<file path="src/rtl/thresh_loader.sv">
// thresh_loader
//   Stages per-beam trigger and subthreshold words in two banks. On request it
//   shifts them into an external threshold cascade, highest beam first, and
//   then issues a commit strobe.
//
//   Optional feature: define THRESH_LOADER_READBACK_EN to enable registered
//   staging readback on rb_dat_o. Otherwise rb_dat_o is tied to 0.
//
//   Ports
//     aclk, aresetn          clock; asynchronous active-low reset
//     stg_wr_i/sel/addr/dat  staging write (sel 0 = trigger, 1 = subthreshold)
//     load_i                 request to push the staged banks into the cascade
//     busy_o, done_o         sequence in progress / one-cycle completion pulse
//     thresh_o               {sub, thr} cascade data
//     thresh_wr_o            shift strobes, bit 0 = thr, bit 1 = sub
//     thresh_update_o        commit strobes, same bit mapping
//     rb_sel_i/rb_addr_i     staging readback select and address
//     rb_dat_o               staging readback data
module thresh_loader #(
  parameter int NBEAMS      = 2,
  parameter int THRESH_BITS = 18
) (
  input  logic                       aclk,
  input  logic                       aresetn,
  input  logic                       stg_wr_i,
  input  logic                       stg_sel_i,
  input  logic [$clog2(NBEAMS)-1:0]  stg_addr_i,
  input  logic [THRESH_BITS-1:0]     stg_dat_i,
  input  logic                       load_i,
  output logic                       busy_o,
  output logic                       done_o,
  output logic [2*THRESH_BITS-1:0]   thresh_o,
  output logic [1:0]                 thresh_wr_o,
  output logic [1:0]                 thresh_update_o,
  input  logic                       rb_sel_i,
  input  logic [$clog2(NBEAMS)-1:0]  rb_addr_i,
  output logic [THRESH_BITS-1:0]     rb_dat_o
);
  localparam int AW = $clog2(NBEAMS);

  typedef enum logic [1:0] {IDLE, SHIFT, UPDATE, DONE} state_t;

  state_t                                state_q, state_d;
  logic [AW-1:0]                         cnt_q, cnt_d;
  logic                                  pend_q, pend_d;
  logic [NBEAMS-1:0][THRESH_BITS-1:0]    thr_q, thr_d, sub_q, sub_d;
  logic                                  wr_ok, busy, pend_set;

  assign wr_ok = stg_wr_i && (int'(stg_addr_i) < NBEAMS);

  // Staging banks. They have no reset, so staged data survives an aborted
  // sequence.
  always_comb begin
    thr_d = thr_q;
    sub_d = sub_q;
    if (wr_ok) begin
      if (stg_sel_i) sub_d[stg_addr_i] = stg_dat_i;
      else           thr_d[stg_addr_i] = stg_dat_i;
    end
  end

  always_ff @(posedge aclk) begin
    thr_q <= thr_d;
    sub_q <= sub_d;
  end

  // A load request or a staging write that arrives mid-sequence leaves the
  // cascade stale, so either one queues a single follow-up pass.
  assign busy     = (state_q != IDLE);
  assign pend_set = busy && (load_i || wr_ok);

  always_comb begin
    state_d         = state_q;
    cnt_d           = cnt_q;
    pend_d          = pend_q | pend_set;
    busy_o          = busy;
    done_o          = 1'b0;
    thresh_o        = '0;
    thresh_wr_o     = 2'b00;
    thresh_update_o = 2'b00;
    case (state_q)
      IDLE: begin
        if (load_i) begin
          state_d = SHIFT;
          cnt_d   = AW'(NBEAMS - 1);
        end
      end
      SHIFT: begin
        // The banks are read from flops, so a write to the same entry in this
        // cycle is not seen until the next pass.
        thresh_wr_o = 2'b11;
        thresh_o    = {sub_q[cnt_q], thr_q[cnt_q]};
        if (cnt_q == '0) state_d = UPDATE;
        else             cnt_d   = cnt_q - 1'b1;
      end
      UPDATE: begin
        thresh_update_o = 2'b11;
        state_d         = DONE;
      end
      DONE: begin
        done_o = 1'b1;
        // A request that lands in this cycle is folded into the immediate
        // restart so that it is never lost.
        if (pend_q || pend_set) begin
          state_d = SHIFT;
          cnt_d   = AW'(NBEAMS - 1);
          pend_d  = 1'b0;
        end else begin
          state_d = IDLE;
        end
      end
      default: state_d = IDLE;
    endcase
  end

  always_ff @(posedge aclk or negedge aresetn) begin
    if (!aresetn) begin
      state_q <= IDLE;
      cnt_q   <= '0;
      pend_q  <= 1'b0;
    end else begin
      state_q <= state_d;
      cnt_q   <= cnt_d;
      pend_q  <= pend_d;
    end
  end

`ifdef THRESH_LOADER_READBACK_EN
  logic [THRESH_BITS-1:0] rb_q, rb_d;

  always_comb begin
    rb_d = '0;
    if (int'(rb_addr_i) < NBEAMS)
      rb_d = rb_sel_i ? sub_q[rb_addr_i] : thr_q[rb_addr_i];
  end

  always_ff @(posedge aclk or negedge aresetn) begin
    if (!aresetn) rb_q <= '0;
    else          rb_q <= rb_d;
  end

  assign rb_dat_o = rb_q;
`else
  logic unused_rb;
  assign unused_rb = ^{rb_sel_i, rb_addr_i};
  assign rb_dat_o  = '0;
`endif

endmodule

</file>
<file path="config.mk">
export PLATFORM = ihp-sg13g2
export DESIGN_NAME = thresh_loader
export DESIGN_NICKNAME = d
export VERILOG_FILES = /design/src/rtl/thresh_loader.sv
export SDC_FILE = /design/constraint.sdc
export NUM_CORES = 1
export LEC_CHECK = 0
export BUFFER_PORTS_ARGS = -buffer_cell sg13g2_buf_2
export CAP_MARGIN = 5
export CELL_PAD_IN_SITES_DETAIL_PLACEMENT = 1
export CELL_PAD_IN_SITES_GLOBAL_PLACEMENT = 2
export CORE_MARGIN = 30
export CORE_UTILIZATION = 38
export DETAILED_ROUTE_END_ITERATION = 16
export PLACE_DENSITY_LB_ADDON = 0.1
export SETUP_SLACK_MARGIN = 0.2
export SYNTH_ARGS = -nofsm -noshare
export SYNTH_HDL_FRONTEND = slang
export SYNTH_SLANG_ARGS = --single-unit
</file>
<file path="constraint.sdc">
create_clock -name aclk -period 1 [get_ports aclk]
set_clock_uncertainty 0.1 [all_clocks]
set_input_delay 0.1 -clock aclk [delete_from_list [all_inputs] [get_ports aclk]]
set_output_delay 0.1 -clock aclk [all_outputs]
set_load 0.01 [all_outputs]
</file>
Word level (Yosys, flattened, before mapping)
Index checks and enable logic that the tools add are counted.

Shifts and indexed selects: 0. Reductions and logical operators: 11. Mux-type cells: 22. Div/mod/pow operators: 0. Equality and inequality tests: 6. Bitwise logic cells: 2. Add/sub/neg operators: 1. $mul: 0. Magnitude comparators: 3.

Operator list (number): 18-bit two-way mux (5); 36-bit bitwise mux (2); 36-bit two-way mux (1); 18-bit demux with 1-bit select (1); 2-bit two-way mux (4); 2-bit case mux with 4 select lines (1); 1-bit two-way mux (7); 2-bit inequality test (second input constant) (3); 2-bit AND reduction (3); 2-bit equality test (second input constant) (2); 1-bit by 2-bit < comparator with 1-bit output (second input constant) (2); 1-bit case mux with 3 select lines (1); 3-bit AND reduction (1); 3-bit nonzero test (1); 2-bit by 1-bit equality test with 1-bit output (second input constant) (1); 1-bit logical AND (2); 2-bit logical NOT (1); 1-bit logical OR (2); 2-bit nonzero test (1); 1-bit >= comparator (second input constant) (1); 1-bit NOT (1); 1-bit bitwise OR (1); 1-bit subtractor (second input constant) (1).

Latch bits: 0. Input bits: 26. Word-level logic and storage cells: 52. Bits in registers: 76. Memories: 0. Memory bits (read-only): 0. RAM bits: 0. Output and inout bits: 60.

Depth between registers and ports, before layout
Gate-level depths: netlist of the first run.

Depth after elaboration: 5. Mapped depth: 5. Gate-level depth less buffers: 3.

Worst setup path before layout of the first run
No wires, ideal clock.

Path kind: flip-flop to output port. From: reg state_q[1]. To: out thresh_o[10]. Required time: 800 ps. Setup slack: 187 ps. Path buffers: 2. Stages on the path, launching flop included: 5. Arrival time: 613 ps. Cell sequence: dfrbpq_1 nand2b_1 buf_2 buf_2 a21oi_1.

Longest elaborated chain between the ends: 2.

Ends and longest elaborated chain: start: declaration (line 43) `state_t state_q, state_d;`; start signal: assignment (line 122) `state_q <= state_d;`; 2-bit by 1-bit equality test with 1-bit output (line 81) `case (state_q)`; 36-bit two-way mux (line 81); end: declaration (line 32) `output logic [2*THRESH_BITS-1:0] thresh_o,`.

No other way between the ends.

Final worst setup path of the first run
From: reg state_q[1]. To: out thresh_o[31].

The elaborated chain is that of the path after synthesis.

==> results of run 1 <==
## cell families after synthesis
| kind of cell | Yosys count |
|---|---|
| and+or+nand+nor | 86 |
| buffers and inverters | 45 |
| muxes | 72 |
| DFF | 76 |
| AOI/OAI and AO/OA | 40 |
| other | 2 |
## flip-flops by register name (all words and copies together) (netlist names)
name     cells
cnt_q        1
state_q      2
pend_q       1
sub_q       36
thr_q       36
## routing by layer
metal / wire, µm / share of wire (%) / global-route usage (%)
Metal5: 0 / 0 / 0
Metal4: 122 / 0.81 / 0
Metal3: 6330 / 42 / 8.79
Metal2: 8560 / 57 / 14.6
## synthesized netlist by cell type (2+ instances only)
master / n / area share (%)
nand2b_1: 2 / 0.28
buf_4: 2 / 0.44
nand3_1: 2 / 0.28
nor3_2: 2 / 0.50
inv_1: 3 / 0.25
buf_8: 4 / 1.4
or2_1: 2 / 0.28
nand2_1: 72 / 7.9
mux2_1: 72 / 20
buf_2: 8 / 1.1
nor2_1: 2 / 0.22
a221oi_1: 2 / 0.44
dfrbpq_1: 76 / 57
a21oi_1: 37 / 5.1
buf_16: 2 / 1.4
nor3_1: 2 / 0.28
buf_1: 24 / 2.6
## repair_timing
action,CTS,global route
hold buffers,20,0
endpoints found under the hold margin,79,0
pin swaps,2,3
resized for setup,72,21
setup buffers,12,6
endpoints found under the setup margin,45,46
## worst max path at each step
stage	start	depth (start not counted)	end	slack (ns)
2_1_floorplan	state_q[1]	4	thresh_o[10]	0.19
3_3_place_gp	state_q[1]	5	thresh_o[8]	0.02
3_5_place_dp	state_q[1]	5	thresh_o[8]	0.01
4_1_cts	state_q[1]	5	thresh_o[6]	-0.28
5_1_grt	state_q[1]	5	thresh_o[8]	-0.31
6_report	state_q[1]	5	thresh_o[31]	-0.23
## power groups by stage
stage	Clock, mW	Sequential (mW)	Combinational [mW]
final	2.02	5.08	4.20
after global routing	2.21	5.12	4.57
after detailed placement	0	5.09	2.94
after global placement	0	5.07	2.91
after floorplan	0	5.03	1.48
after CTS	2.08	5.07	4.00
## area by class of cell
| cell class | instances | area (µm²) | share of cell area [%] |
|---|---|---|---|
| Sequential cell | 76 | 3730 | 40.1 |
| Timing Repair Buffer | 143 | 1870 | 20.1 |
| Inverter | 5 | 41.7 | 0.450 |
| Clock buffer | 17 | 392 | 4.22 |
| Clock inverter | 4 | 21.8 | 0.235 |
| Multi-Input combinational cell | 198 | 2580 | 27.8 |
| Tie cell | 90 | 653 | 7.04 |
## tightest hold or removal path, delay by kind of cell
family	cells	cell delay, ns
multiplexers	1	0.09
buffers and inverters	2	0.18
AND/OR/NAND/NOR	1	0.05
## through the flow
| stage | util, % | power (mW) |
|---|---|---|
| final | 55.1 | 11.3 |
| after global routing | 55.1 | 11.9 |
| after CTS | 54.2 | 11.2 |
| after detailed placement | 46.5 | 8.04 |
| after global placement | 46.5 | 7.99 |
| after floorplan | - | 6.51 |
==> metrics.md, run 1 <==
| Metric | Value |
|---|---|
| Gate power share | `37.2%` |
| Worst path slowest cell | `dfrbpq_2` |
| Post-synthesis mux area share | `19.9%` |
| Worst Max-Slew Pin Slew | `0.196 ns` |
| R2R Path End | `state_q[0]` |
| Worst Path Max Fanout | `8` |
| Starting Density | `39.0%` |
| Core Region | `16800 µm²` |
| HP Start | `stg_sel_i` |
| Run status | `finished, violations left` |
| NumNets Final | `557` |
| WP data required | `0.80 ns` |
| Tap Count | `0` |
| Final ANT Viol Nets | `0` |
| Sequential power share | `44.9%` |
| Max-fanout violation count | `1` |
| Max-slew violation count | `0` |
| Largest family of logic cells by synthesized area | `multiplexers` |
| Final hold viol count | `0` |
| Wirelength per Cell | `28.2 µm` |
| DRT Wirelength | `approximately 15 mm` |
| First-pass GRT wire length | `22.5 mm` |
| Synth cell types | `24` |
| # clock sinks | `76` |
| Worst-Skew Late Latency | `0.33 ns` |
| CP Capture Type | `output pin` |
| Fmax | `around 800 MHz` |
| Most frequent cells in the layout | `78 x buf_2, 74 x dfrbpq_1, 72 x mux2_1, 72 x tiehi, 62 x nand2_1` |
| Area grow syn2layout | `41.2%` |
| Clock share of power | `around 18%` |
| Switching share of power | `26.0%` |
| CP top delay family | `buffers and inverters` |
| Syn. warnings | `1` |
| DRC violations left | `0` |
| Net Sw Power | `2.94 mW` |
| # setup viols final | `between 40 and 50` |
| Post-Syn Area per Cell | `around 20 µm²` |
| Fill count | `between 1000 and 1500` |
| WHS Endpoint | `thr_q[30]` |
| Via count | `2655` |
| Remaining global-route overflow | `0` |
| Diode count | `0` |
| Internal power | `around 8.4 mW` |
| Final std cells w/o fill | `533` |
| DP HPWL | `around 11 mm` |
| Min Tclk post-route | `roughly 1.2 ns` |
| Worst vdd ir | `0.0125 V` |
| CTS buffer count | `17` |
| RSZ-0062 raised after global routing | `yes` |
| DR vias/cell | `4.98` |
| Die X | `192 µm` |
| Vias in the first global route | `3066` |
| Dpl cell area | `7830 µm²` |
| TNS Setup | `-8.35 ns` |
| I/O Pins | `86` |
| Max-Cap Viols | `0` |
| Rows | `34` |
| Worst path cell trace | `nand2b_2, buf_8, buf_1, a21oi_2, buf_2` |
| Flop and latch count out of synthesis | `76` |
| Share of layout cells above drive strength 1 | `33.4%` |
| Compound-Gate Fraction of Synth Area | `5.69%` |
| Pwr/cell area | `1220 nW/µm²` |
| Simple-gate area share of the yosys netlist | `10.0%` |
| Post-synthesis cell area | `6570 µm²` |
| CTS Buffer Depth | `2` |
| R2R depth | `7` |
| Largest net degree at the start of global routing | `17` |
| Die H | `~190 µm` |
| Smallest hold slack | `0.0421 ns` |
| Seq/Total Area, Yosys | `between 50% and 60%` |
| Worst Path Buf+Inv | `3` |
| Most common cell after layout, fill and taps aside | `buf_2` |
| Gpl congestion | `~0.53` |
| Violated checks | `fanout limit, setup timing` |
| Port Buffers | `65` |
| Total track usage | `5.69%` |
| Kind of critical path | `register to output pin` |
| Post-route cell area | `9280 µm²` |
| Worst Hold Depth | `4` |
| CTS tree | `built` |
| Initial DRT Pass Iterations | `4` |
| Slew headroom | `between 90% and 100%` |
| Hold crit path type | `input port to register` |
| Final Worst Setup Slack | `-0.232 ns` |
| Die Footprint | `36700 µm²` |
| Initial antenna violation count | `0` |
| WP data arrival | `slightly above 1 ns` |
| H-Tree Depth | `4` |
| Fin crit share | `123%` |
| Iteration-0 DRC Markers | `87` |
| Dpl ws | `approximately 0.012 ns` |
| Leakage | `499 nW` |
| Crit start category | `register` |
| Placed cell count | `474` |
| Top_reg_cell synth | `dfrbpq_1` |
| Crit-path max cell delay | `0.19 ns` |
| Reg2Reg Setup Slack | `0 ns` |
| XOR/XNOR Fraction of Synth Area | `0%` |
| Clock-pin slew on the worst setup and hold paths | `0.03 ns` |
| Reg2Reg Launch Point | `state_q[1]` |
| Root Buffer | `buf_4` |
| Gate count after technology mapping | `321` |
Note: power is estimated with default switching activity, not from simulation.
==> run 2: changes to the inputs <==
--- a/config.mk
+++ b/config.mk
@@ -10,7 +10,7 @@
 export CELL_PAD_IN_SITES_DETAIL_PLACEMENT = 1
 export CELL_PAD_IN_SITES_GLOBAL_PLACEMENT = 2
 export CORE_MARGIN = 30
-export CORE_UTILIZATION = 38
+export CORE_UTILIZATION = 35
 export DETAILED_ROUTE_END_ITERATION = 16
 export PLACE_DENSITY_LB_ADDON = 0.1
 export SETUP_SLACK_MARGIN = 0.2
==> run 2 against run 1 <==
Compared with the run above:
- the flow still finishes with violations (fanout limit, setup timing)
- power grew 0.14%
- non-clock buffer count shrank 3
- cell area grew 1.4%
- critical path depth is the same
- clock power is essentially flat
- sequential cell count is the same
- global-route usage shrank 0.50 points
- critical endpoint is now thresh_o[22]
- largest power group unchanged
- highest routed layer unchanged
==> metrics.md, run 2 (same netlist as run 1, synthesis figures left out) <==
| Metric | Value |
|---|---|
| Fmax | `823 MHz (+1.4%)` |
| Crit start category | `register` |
| Die Footprint | `38800 µm² (+5.8%)` |
| Placed cell count | `472 (-0.42%)` |
| Area grow syn2layout | `43.2%` |
| Reg2Reg Launch Point | `state_q[1]` |
| R2R depth | `9 (+2)` |
| Slew headroom | `92.3% (+0.12 points)` |
| Worst Hold Depth | `4 (unchanged)` |
| CTS Buffer Depth | `2 (unchanged)` |
| Iteration-0 DRC Markers | `63 (-28%)` |
| Share of layout cells above drive strength 1 | `34.0% (+0.57 points)` |
| Remaining global-route overflow | `0 (unchanged)` |
| DRC violations left | `0 (unchanged)` |
| DR vias/cell | `4.96 (-0.46%)` |
| WHS Endpoint | `thr_q[17]` |
| H-Tree Depth | `4 (unchanged)` |
| Tot Pwr | `11.3 mW (+0.14%)` |
| RSZ-0062 raised after global routing | `yes` |
| NumNets Final | `554 (-0.54%)` |
| CTS tree | `built` |
| DRT Wirelength | `14.7 mm (-2.0%)` |
| Starting Density | `35.3% (-3.7 points)` |
| Worst Max-Slew Pin Slew | `0.193 ns (-0.00301 ns)` |
| I/O Pins | `86 (unchanged)` |
| WP data arrival | `1.02 ns (about the same)` |
| Reg2Reg Setup Slack | `-0.13 ns (-0.13 ns)` |
| Largest net degree at the start of global routing | `17 (unchanged)` |
| Post-route cell area | `9410 µm² (+1.4%)` |
| Port Buffers | `65 (unchanged)` |
| Die X | `197 µm (+2.9%)` |
| Rows | `36 (+5.9%)` |
| Run status | `finished, violations left` |
| Final Core Density | `50.6% (-4.6 points)` |
| Metal3 wire length | `6.49 mm (+2.4%)` |
| CTS buffer count | `17 (unchanged)` |
| Max-fanout violation count | `1 (unchanged)` |
| Vias in the first global route | `3109 (+1.4%)` |
| First-pass GRT wire length | `22.3 mm (-0.96%)` |
| Tap Count | `0 (unchanged)` |
| WP data required | `0.80 ns (about the same)` |
| Initial DRT Pass Iterations | `4 (unchanged)` |
| Wl on Metal2 | `8.16 mm (-4.6%)` |
| Worst vdd ir | `0.00798 V (-36%)` |
| Dpl cell area | `7950 µm² (+1.6%)` |
| Clock-pin slew on the worst setup and hold paths | `0.03 ns (about the same)` |
| Max-slew violation count | `0 (unchanged)` |
| Most frequent cells in the layout | `74 x dfrbpq_1, 72 x mux2_1, 72 x tiehi` |
| Min Tclk post-route | `1.22 ns (-0.0168 ns)` |
| DR WL Metal4 | `58 µm (-52%)` |
| Fin crit share | `122% (-1.7 points)` |
| Most common cell after layout, fill and taps aside | `dfrbpq_1` |
| Worst-Skew Late Latency | `0.33 ns (about the same)` |
| Gpl congestion | `0.524 (-0.49%)` |
| Violated checks | `fanout limit, setup timing` |
| Leakage | `611 nW (+22%)` |
| Max-Cap Viols | `0 (unchanged)` |
| Root Buffer | `buf_4` |
| Worst Path Max Fanout | `8 (unchanged)` |
| # clock sinks | `76 (unchanged)` |
| CP Capture Type | `output pin` |
| Max layer used | `Metal4` |
| Pwr/cell area | `1200 nW/µm² (-1.2%)` |
| Die H | `197 µm (+2.9%)` |
| Fill count | `1185 (+11%)` |
| Final std cells w/o fill | `530 (-0.56%)` |
| Final ANT Viol Nets | `0 (unchanged)` |
| Final hold viol count | `0 (unchanged)` |
| Wirelength per Cell | `27.8 µm (-1.5%)` |
| Biggest regs | `sub_q x36, thr_q x36, state_q x2` |
| R2R Path End | `cnt_q` |
| Via count | `2628 (-1.0%)` |
| HP Start | `stg_addr_i` |
| # setup viols final | `44 (+4.8%)` |
| Smallest hold slack | `0.0219 ns (-0.0202 ns)` |
| Initial antenna violation count | `0 (unchanged)` |
| Hold buffers post-CTS | `21 (+5.0%)` |
| Core Region | `18600 µm² (+11%)` |
| Final Worst Setup Slack | `-0.215 ns (+0.0168 ns)` |
| DP HPWL | `11.2 mm (-2.0%)` |
| Kind of critical path | `register to output pin` |
| Hold crit path type | `input port to register` |
| Diode count | `0 (unchanged)` |
| Total track usage | `5.19% (-0.50 points)` |
run 2: cell count changes in the layout (fill, tap and decap cells not counted), moves of 2 or more:
cell,delta
buf_4,+2
buf_2,-11
buf_8,+8
buf_1,-3
run 2: metal layers:
| metal | GRT usage (%) | vias to the layer above |
|---|---|---|
| Metal1 | - | 1456 |
| Metal2 | 12.8 | 1160 |
| Metal3 | 8.39 | 12 |
| Metal4 | 0 | 0 |
| Metal5 | 0 | - |
run 2: worst max-delay path by stage:
stage | start | endpoint | slack [ns] | cells after the start
3_3_place_gp | state_q[1] | thresh_o[19] | 0.02 | 5
6_report | state_q[1] | thresh_o[22] | -0.22 | 5
2_1_floorplan | state_q[1] | thresh_o[10] | 0.19 | 4
3_5_place_dp | stg_addr_i | sub_q[0] | 0.008 | 6
5_1_grt | state_q[1] | thresh_o[24] | -0.28 | 5
4_1_cts | state_q[1] | thresh_o[24] | -0.26 | 5
run 2: what timing repair did:
| action | CTS | global route |
|---|---|---|
| setup buffers | 10 | 6 |
| resized for setup | 57 | 34 |
| endpoints found under the setup margin | 45 | 46 |
| endpoints found under the hold margin | 79 | 1 |
| pin swaps | 0 | 3 |
run 2: critical path, stage by stage, from the launching register on:
cell	delay (ns)
dfrbpq_2	0.19
nand2b_2	0.13
buf_8	0.11
buf_8	0.09
a21oi_2	0.07
buf_2	0.10
run 2: stage by stage:
step / setup TNS (ns) / setup slack, ns
CTS: -9.45 / -0.260
global route: -11.54 / -0.283
global placement: 0 / 0.0191
finish: -8.32 / -0.215
floorplan: 0 / 0.187
detailed placement: 0 / 0.00833
run 2: area by class of cell:
type | count | area [µm²] | share of cell area (%)
sequential | 76 | 3730 | 39.6
multi-input combinational | 198 | 2590 | 27.6
timing repair buffer | 140 | 1980 | 21.0
tie | 90 | 653 | 6.94
clock buffer | 17 | 392 | 4.16
inverter | 5 | 45.4 | 0.482
clock inverter | 4 | 21.8 | 0.231
run 2: where the power goes:
part	internal (mW)	switching [mW]
clock network	1.22	0.805
logic	2.31	1.91
registers	4.86	0.217
